$ cat src/rtl/storage_pkg.sv
// Shared types for the storage controller: FSM states, address regions and the region decoder.
package storage_pkg;

    typedef enum logic [2:0] {
        StIdle,
        StSram,
        StResp,
        StFill,
        StProgDrain,
        StProg
    } state_e;

    typedef enum logic [1:0] {
        REG_SRAM,
        REG_FLASH,
        REG_ERR
    } region_e;

    // 64-bit compares so a window touching the top of the address space cannot wrap.
    function automatic region_e decode(input logic [31:0] addr, input int unsigned sram_aw,
                                       input logic [31:0] flash_base,
                                       input int unsigned flash_aw);
        logic [63:0] a;
        logic [63:0] sram_size;
        logic [63:0] fl_lo;
        logic [63:0] fl_hi;
        a         = {32'd0, addr};
        sram_size = 64'd4 << sram_aw;
        fl_lo     = {32'd0, flash_base};
        fl_hi     = fl_lo + (64'd4 << flash_aw);
        if (a < sram_size) begin
            return REG_SRAM;
        end
        if (a >= fl_lo && a < fl_hi) begin
            return REG_FLASH;
        end
        return REG_ERR;
    endfunction

endpackage

$ cat src/rtl/storage_cache_array.sv
// Direct-mapped read-cache storage: valid/tag/data flops, one write port, combinational read.
module storage_cache_array
    import storage_pkg::*;
#(
    parameter int unsigned NUM_LINES  = 16,
    parameter int unsigned LINE_WORDS = 4,
    parameter int unsigned TAG_W      = 16,
    localparam int unsigned IW = $clog2(NUM_LINES),
    localparam int unsigned OW = (LINE_WORDS > 1) ? $clog2(LINE_WORDS) : 1
) (
    input  logic             clk,
    input  logic             rst,
    input  logic             flush_all,
    input  logic [IW-1:0]    rd_index,
    input  logic [OW-1:0]    rd_offset,
    output logic             rd_valid,
    output logic [TAG_W-1:0] rd_tag,
    output logic [31:0]      rd_data,
    input  logic             wr_en,
    input  logic [IW-1:0]    wr_index,
    input  logic [OW-1:0]    wr_offset,
    input  logic [31:0]      wr_data,
    input  logic             install,
    input  logic [TAG_W-1:0] install_tag
);

    logic [NUM_LINES-1:0] valid_q;
    logic [TAG_W-1:0]     tag_q  [NUM_LINES];
    logic [31:0]          data_q [NUM_LINES][LINE_WORDS];

    // A line being refilled is invalid until its last word lands.
    always_ff @(posedge clk) begin
        if (!rst || flush_all) begin
            valid_q <= '0;
        end else if (install) begin
            valid_q[wr_index] <= 1'b1;
        end else if (wr_en) begin
            valid_q[wr_index] <= 1'b0;
        end
    end

    always_ff @(posedge clk) begin
        if (install) begin
            tag_q[wr_index] <= install_tag;
        end
        if (wr_en) begin
            data_q[wr_index][wr_offset] <= wr_data;
        end
    end

    assign rd_valid = valid_q[rd_index];
    assign rd_tag   = tag_q[rd_index];
    assign rd_data  = data_q[rd_index][rd_offset];

endmodule

$ cat src/rtl/storage_cache_ctrl.sv
// Request port fronting scratchpad SRAM and cached SPI flash, with a flash programming hand-off.
module storage_cache_ctrl
    import storage_pkg::*;
#(
    parameter int unsigned SRAM_AW    = 11,
    parameter logic [31:0] FLASH_BASE = 32'h0001_0000,
    parameter int unsigned FLASH_AW   = 22,
    parameter int unsigned NUM_LINES  = 16,
    parameter int unsigned LINE_WORDS = 4
) (
    input  logic                clk,
    input  logic                rst,
    input  logic                req_valid,
    output logic                req_ready,
    input  logic                req_we,
    input  logic [31:0]         req_addr,
    input  logic [31:0]         req_wdata,
    input  logic [3:0]          req_be,
    output logic                resp_valid,
    output logic [31:0]         resp_rdata,
    output logic                resp_err,
    input  logic                cache_flush,
    input  logic                prog_mode,
    output logic                prog_active,
    output logic                sram_cen_n,
    output logic                sram_gwen_n,
    output logic [3:0]          sram_wen_n,
    output logic [SRAM_AW-1:0]  sram_a,
    output logic [31:0]         sram_d,
    input  logic [31:0]         sram_q,
    output logic                wb_cyc,
    output logic                wb_stb,
    output logic [FLASH_AW-1:0] wb_addr,
    input  logic                wb_stall,
    input  logic                wb_ack,
    input  logic [31:0]         wb_data,
    input  logic                fl_cs_n_i,
    input  logic                fl_sck_i,
    input  logic                fl_mosi_i,
    output logic                fl_cs_n,
    output logic                fl_sck,
    output logic                fl_mosi,
    input  logic                fl_miso,
    input  logic                pg_cs_n,
    input  logic                pg_sck,
    input  logic                pg_mosi,
    output logic                pg_miso
);

    localparam int unsigned IW = $clog2(NUM_LINES);
    localparam int unsigned OB = $clog2(LINE_WORDS);
    localparam int unsigned OW = (LINE_WORDS > 1) ? OB : 1;
    localparam int unsigned TW = FLASH_AW - IW - OB;

    state_e state_q, state_d;

    region_e             region;
    logic                accept;
    logic                hit;
    logic                flush_now;
    logic [31:0]         faddr;
    logic [FLASH_AW-1:0] fword;
    logic [TW-1:0]       req_tag;
    logic [IW-1:0]       req_index;
    logic [OW-1:0]       req_offset;

    logic                we_q;
    logic                err_q;
    logic [31:0]         rdata_q;
    logic [TW-1:0]       tag_q;
    logic [IW-1:0]       index_q;
    logic [OW-1:0]       offset_q;
    logic [OW-1:0]       cnt_q;
    logic                issued_q;
    logic                flush_pend_q;

    logic                stb_out;
    logic                issued;
    logic                take;
    logic                last;
    logic                rd_valid;
    logic [TW-1:0]       rd_tag;
    logic [31:0]         rd_data;

    assign region     = decode(req_addr, SRAM_AW, FLASH_BASE, FLASH_AW);
    assign faddr      = req_addr - FLASH_BASE;
    assign fword      = FLASH_AW'(faddr >> 2);
    assign req_offset = OW'(fword & FLASH_AW'(LINE_WORDS - 1));
    assign req_index  = IW'(fword >> OB);
    assign req_tag    = TW'(fword >> (OB + IW));

    assign req_ready = rst && (state_q == StIdle) && !prog_mode;
    assign accept    = req_valid && req_ready;

    // Pending flushes and programming exit both invalidate before any lookup can hit.
    assign flush_now = ((state_q == StIdle) && (cache_flush || flush_pend_q)) ||
                       ((state_q == StProg) && !prog_mode);
    assign hit       = (region == REG_FLASH) && !req_we && rd_valid && !flush_now &&
                       (rd_tag == req_tag);

    // One outstanding wishbone read: stb until not stalled, then wait for ack.
    assign stb_out = (state_q == StFill) && !issued_q;
    assign issued  = issued_q || (stb_out && !wb_stall);
    assign take    = (state_q == StFill) && wb_ack && issued;
    assign last    = (cnt_q == OW'(LINE_WORDS - 1));

    storage_cache_array #(
        .NUM_LINES (NUM_LINES),
        .LINE_WORDS(LINE_WORDS),
        .TAG_W     (TW)
    ) u_array (
        .clk        (clk),
        .rst        (rst),
        .flush_all  (flush_now),
        .rd_index   (req_index),
        .rd_offset  (req_offset),
        .rd_valid   (rd_valid),
        .rd_tag     (rd_tag),
        .rd_data    (rd_data),
        .wr_en      (take),
        .wr_index   (index_q),
        .wr_offset  (cnt_q),
        .wr_data    (wb_data),
        .install    (take && last),
        .install_tag(tag_q)
    );

    always_ff @(posedge clk) begin
        if (!rst) begin
            state_q <= StIdle;
        end else begin
            state_q <= state_d;
        end
    end

    always_comb begin
        state_d = state_q;
        unique case (state_q)
            StIdle: begin
                if (prog_mode) begin
                    state_d = StProgDrain;
                end else if (req_valid) begin
                    case (region)
                        REG_SRAM:  state_d = StSram;
                        REG_FLASH: state_d = (req_we || hit) ? StResp : StFill;
                        default:   state_d = StResp;
                    endcase
                end
            end
            StSram, StResp: state_d = prog_mode ? StProgDrain : StIdle;
            StFill: begin
                if (take && last) begin
                    state_d = StResp;
                end
            end
            // Wait for spixpress to release chip select before swapping the pins.
            StProgDrain: begin
                if (!prog_mode) begin
                    state_d = StIdle;
                end else if (fl_cs_n_i) begin
                    state_d = StProg;
                end
            end
            StProg: begin
                if (!prog_mode) begin
                    state_d = StIdle;
                end
            end
            default: state_d = StIdle;
        endcase
    end

    always_ff @(posedge clk) begin
        if (!rst) begin
            we_q         <= 1'b0;
            err_q        <= 1'b0;
            rdata_q      <= '0;
            tag_q        <= '0;
            index_q      <= '0;
            offset_q     <= '0;
            cnt_q        <= '0;
            issued_q     <= 1'b0;
            flush_pend_q <= 1'b0;
        end else begin
            if (state_q == StIdle) begin
                flush_pend_q <= 1'b0;
            end else if (cache_flush) begin
                flush_pend_q <= 1'b1;
            end
            if (accept) begin
                we_q     <= req_we;
                tag_q    <= req_tag;
                index_q  <= req_index;
                offset_q <= req_offset;
                cnt_q    <= '0;
                issued_q <= 1'b0;
                err_q    <= (region == REG_ERR) || ((region == REG_FLASH) && req_we);
                rdata_q  <= hit ? rd_data : '0;
            end else if (state_q == StFill) begin
                if (take) begin
                    issued_q <= 1'b0;
                    cnt_q    <= cnt_q + OW'(1);
                    if (cnt_q == offset_q) begin
                        rdata_q <= wb_data;
                    end
                end else if (issued) begin
                    issued_q <= 1'b1;
                end
            end
        end
    end

    always_comb begin
        resp_valid  = rst && ((state_q == StSram) || (state_q == StResp));
        resp_err    = rst && (state_q == StResp) && err_q;
        resp_rdata  = '0;
        if (rst && (state_q == StSram) && !we_q) begin
            resp_rdata = sram_q;
        end else if (rst && (state_q == StResp)) begin
            resp_rdata = rdata_q;
        end

        sram_cen_n  = !(accept && (region == REG_SRAM));
        sram_gwen_n = !(accept && (region == REG_SRAM) && req_we);
        sram_wen_n  = (accept && (region == REG_SRAM) && req_we) ? ~req_be : 4'hF;
        sram_a      = req_addr[SRAM_AW+1:2];
        sram_d      = req_wdata;

        wb_cyc      = rst && (state_q == StFill);
        wb_stb      = rst && stb_out;
        wb_addr     = (FLASH_AW'(tag_q) << (OB + IW)) | (FLASH_AW'(index_q) << OB) |
                      FLASH_AW'(cnt_q);

        prog_active = rst && (state_q == StProg);
        fl_cs_n     = prog_active ? pg_cs_n : fl_cs_n_i;
        fl_sck      = prog_active ? pg_sck  : fl_sck_i;
        fl_mosi     = prog_active ? pg_mosi : fl_mosi_i;
        pg_miso     = prog_active ? fl_miso : 1'b0;
    end

endmodule

$ cat config.mk
export PLATFORM = asap7
export DESIGN_NAME = storage_cache_ctrl
export DESIGN_NICKNAME = d
export VERILOG_FILES = /design/src/rtl/storage_pkg.sv /design/src/rtl/storage_cache_array.sv /design/src/rtl/storage_cache_ctrl.sv
export SDC_FILE = /design/constraint.sdc
export NUM_CORES = 2
export LEC_CHECK = 0
export BUFFER_PORTS_ARGS = -buffer_cell BUFx2_ASAP7_75t_R
export CAP_MARGIN = 30
export CORE_MARGIN = 0.75
export CORE_UTILIZATION = 55
export CORNER = TC
export CTS_CLUSTER_DIAMETER = 5
export DETAILED_ROUTE_END_ITERATION = 10
export PLACE_DENSITY_LB_ADDON = 0.12
export SYNTH_ARGS = -nofsm -noshare
export SYNTH_HDL_FRONTEND = slang
export SYNTH_SLANG_ARGS = --single-unit
$ cat constraint.sdc
# times in ps, capacitances in fF
create_clock -name clk -period 783 [get_ports clk]
set_input_delay 39.15 -clock clk [delete_from_list [all_inputs] [get_ports clk]]
set_output_delay 39.15 -clock clk [all_outputs]
set_load 2 [all_outputs]
==> metrics.cfg <==
[run_status]
status = complete, but fails checks
violations = max-slew violations

[timing]
period_minus_slack_ps = 656
worst_clock_skew_ps = 16.9
rsz0062_at_grt = no
worst_pin_slew_ps = 378
setup_violations = 0
hold_viol_final = 0
relSlewSlack = -0.180
maxSlewViolCount = 68
period_share = 0.838
fmax_mhz = 1520
timing.setup.tns_ps = 0

[setup_path]
r2r_slack_ps = 150
crit_arrival_ps = 761
crit_type = in2reg
crit_slowest_cell = AND5x2
path_max_fanout = 73
start_kind = primary input
reg2reg_depth = 11
crit_path_max_incr_delay_ps = 87
end_kind = register
cp.required_ps = 887
timing.rr.end = u_array.data_q[12][71]$_DFFE_PP_
crit-reg2reg-launch = state_q[1]$_SDFFE_PN0P_
worstPathCellList = BUFx8, INVx8, AND2x2, OA211x2, OR5x1, NAND3x1, AND5x1, AND5x2, AND5x2, OA211x2

[power_and_ir_drop]
switchingPower_mw = 2.35
p_total_mw = 11.3
switching_share = 0.208
clkPwrFrac = 0.625
p_leak_nw = 1860
pwr-share-comb = 0.048
p_int_mw = 8.93
vdd_drop_max_uv = 4290
pwr-share-seq = 0.326
powerDensity_nw_per_um2 = 6250

[drt]
wl_per_cell_um = 3.19
routed_wl_um = 43600
avgViaCountPerCell = 8.59
drc_errors = 0
drt-pass1-iter-count = 6
drtIter0Drc = 2621
vias = 117335
ant_nets = 0

[floorplanning]
core_area_um2 = 2950
dieArea_um2 = 3120
start_util = 0.551
io_pins = 260
rows = 201
die_h_um = 55.9
die_w_um = 55.9

[synth]
syn_area_per_cell_um2 = 0.124
syn_area_um2 = 1630
ys_top_cells_by_area = DFFHQNx1 (43%), AO21x1 (16%), NOR2x1 (10%), BUFx2 (5.7%), NAND2x1 (5.4%)
synth.most_common_cell = AO21x1
synth_fa_ha_area_frac = 0
synthXorXnorAreaFrac = 0.00169
syn-num-nets = 13260
synth_top_area_frac = 0.427
synth-seq-cells = 2383
yosysWarnings = 1
yosysSeqAreaShare = 0.427
syn_inst = 13113
synth-compound-area-share = 0.261
synth_comb_area_leader = compound AO/OA/AOI/OAI gates
synth-simple-area-share = 0.230
synthArstFlopShare = 0
synth_area_leader_cell = DFFHQNx1
synth_common_cells = AO21x1 (2918), DFFHQNx1 (2383), NOR2x1 (1905)
ys.flop_type = DFFHQNx1
synth_cell_types = 45

[cells_and_area]
drive_gt1_frac = 0.247
antenna_cells = 0
area_growth_pct = 10.9
nNetsFinal = 12929

[clocking]
postCtsSetupRepairBufs = 0
cts_sinks = 2383
clkSlewWorstSetupHoldPaths_ps = 13
clk_latency_ps = 135
clockBufferDepth = 4
htreeDepth = 5
root_buffer = BUFx16f
ctsResizeCount = 0
cts_buffers = 327
cts_tree = done

[flow_run]
maxCapViolCount = 0

[grt]
grt-ovfl-total = 0
grt_pass1_wl_um = 62500
grt_max_degree = 140
grt_pass1_vias = 102483
grt_usage = 0.161

[worst_hold_path]
whs_path_depth = 4
min_to = u_array.data_q[3][18]$_DFFE_PP_
hp-class = in2reg
min-delay-start = wb_data[18]

[place]
dp_hpwl_um = 25000
numPortBuffers = 193
place_congestion = 0.573

==> routing by layer <==
metal  vias up  GRT usage  wire, um
M1       42924          -         -
M2       65363      0.394     16300
M3        8264      0.326     20800
M4         761     0.0406      5620
M5          23     0.0231       872
M6           0   0.000235         8
M7           -          0         0
==> worst max-delay path by stage <==
stage	start	to	slack (ps)	cells after the start
global placement	req_addr[5]	rdata_q[13]$_SDFFE_PN0P_	133	10
CTS	state_q[1]$_SDFFE_PN0P_	u_array.data_q[12][71]$_DFFE_PP_	171	11
detailed placement	req_addr[5]	rdata_q[6]$_SDFFE_PN0P_	133	10
floorplan	req_addr[5]	rdata_q[15]$_SDFFE_PN0P_	365	12
finish	req_addr[5]	rdata_q[18]$_SDFFE_PN0P_	127	10
global route	state_q[1]$_SDFFE_PN0P_	u_array.data_q[12][73]$_DFFE_PP_	140	11
==> timing repair <==
action	CTS	global route
hold buffers	227	0
setup endpoints to repair	0	0
endpoints found under the hold margin	826	0
==> sequential cells by signal, summed over array words and instances, names as in the netlist <==
| register | count |
|---|---|
| state_q | 3 |
| tag_q | 16 |
| flush_pend_q | 1 |
| u_array.tag_q | 256 |
| rdata_q | 32 |
| u_array.valid_q | 16 |
| we_q | 1 |
| err_q | 1 |
| offset_q | 2 |
| issued_q | 1 |
| index_q | 4 |
| u_array.data_q | 2048 |
| cnt_q | 2 |
==> power groups by stage <==
| stage | sequential (mW) | clock, mW | combinational [mW] |
|---|---|---|---|
| floorplan | 3.77 | 0 | 0.435 |
| global placement | 3.77 | 0 | 0.514 |
| detailed placement | 3.77 | 0 | 0.515 |
| CTS | 3.68 | 7.06 | 0.537 |
| global route | 3.67 | 7.21 | 0.562 |
| finish | 3.68 | 7.05 | 0.546 |
==> cell usage in the layout, fill, tap and decap left out, drive strengths merged, types with 8 or more instances in the layout <==
master   count
AO21      2920
DFFHQN    2383
NOR2      1905
BUF       1134
NAND2      999
INV        819
OA211      730
AND2       651
OA21       458
OR3        333
AND3       288
OAI21       82
AOI21       74
OR2         50
CKINVDC     45
AO22        39
OAI22       29
AO32        20
AO221       16
OR4         15
AOI211      12
AND4         9
XNOR2        9
XOR2         8
AO33         8
==> kinds of logic after synthesis <==
logic type,after synthesis
simple gates,4261
compound gates,4402
flops,2383
xor+xnor,17
buf+inv,2050
==> area by class of cell <==
cell class	count	area (um2)
multi-input combinational	8680	802
tap	605	17.6
sequential	2383	695
clock buffer	455	172
timing repair buffer	679	61.0
clock inverter	153	26.7
inverter	711	31.4
fill	14449	1150
==> through the flow <==
step | std cells | util | hold slack, ps | worst slack [ps] | cell area, um2
final | 13666 | 0.612 | 20.3 | 127 | 1810
after floorplan | 13113 | - | 47.3 | 365 | 1630
after global routing | 13666 | 0.612 | 12.3 | 140 | 1810
after CTS | 13664 | 0.612 | 0.550 | 171 | 1800
after detailed placement | 12829 | 0.539 | 63.1 | 133 | 1590
after global placement | 12829 | 0.539 | 63.4 | 133 | 1590
==> critical path, delay by kind of cell <==
kind | cells | cell delay (ps)
compound gates | 2 | 115
simple gates | 6 | 336
buf+inv | 2 | 111
No activity file was read; power rests on OpenSTA's default activity.
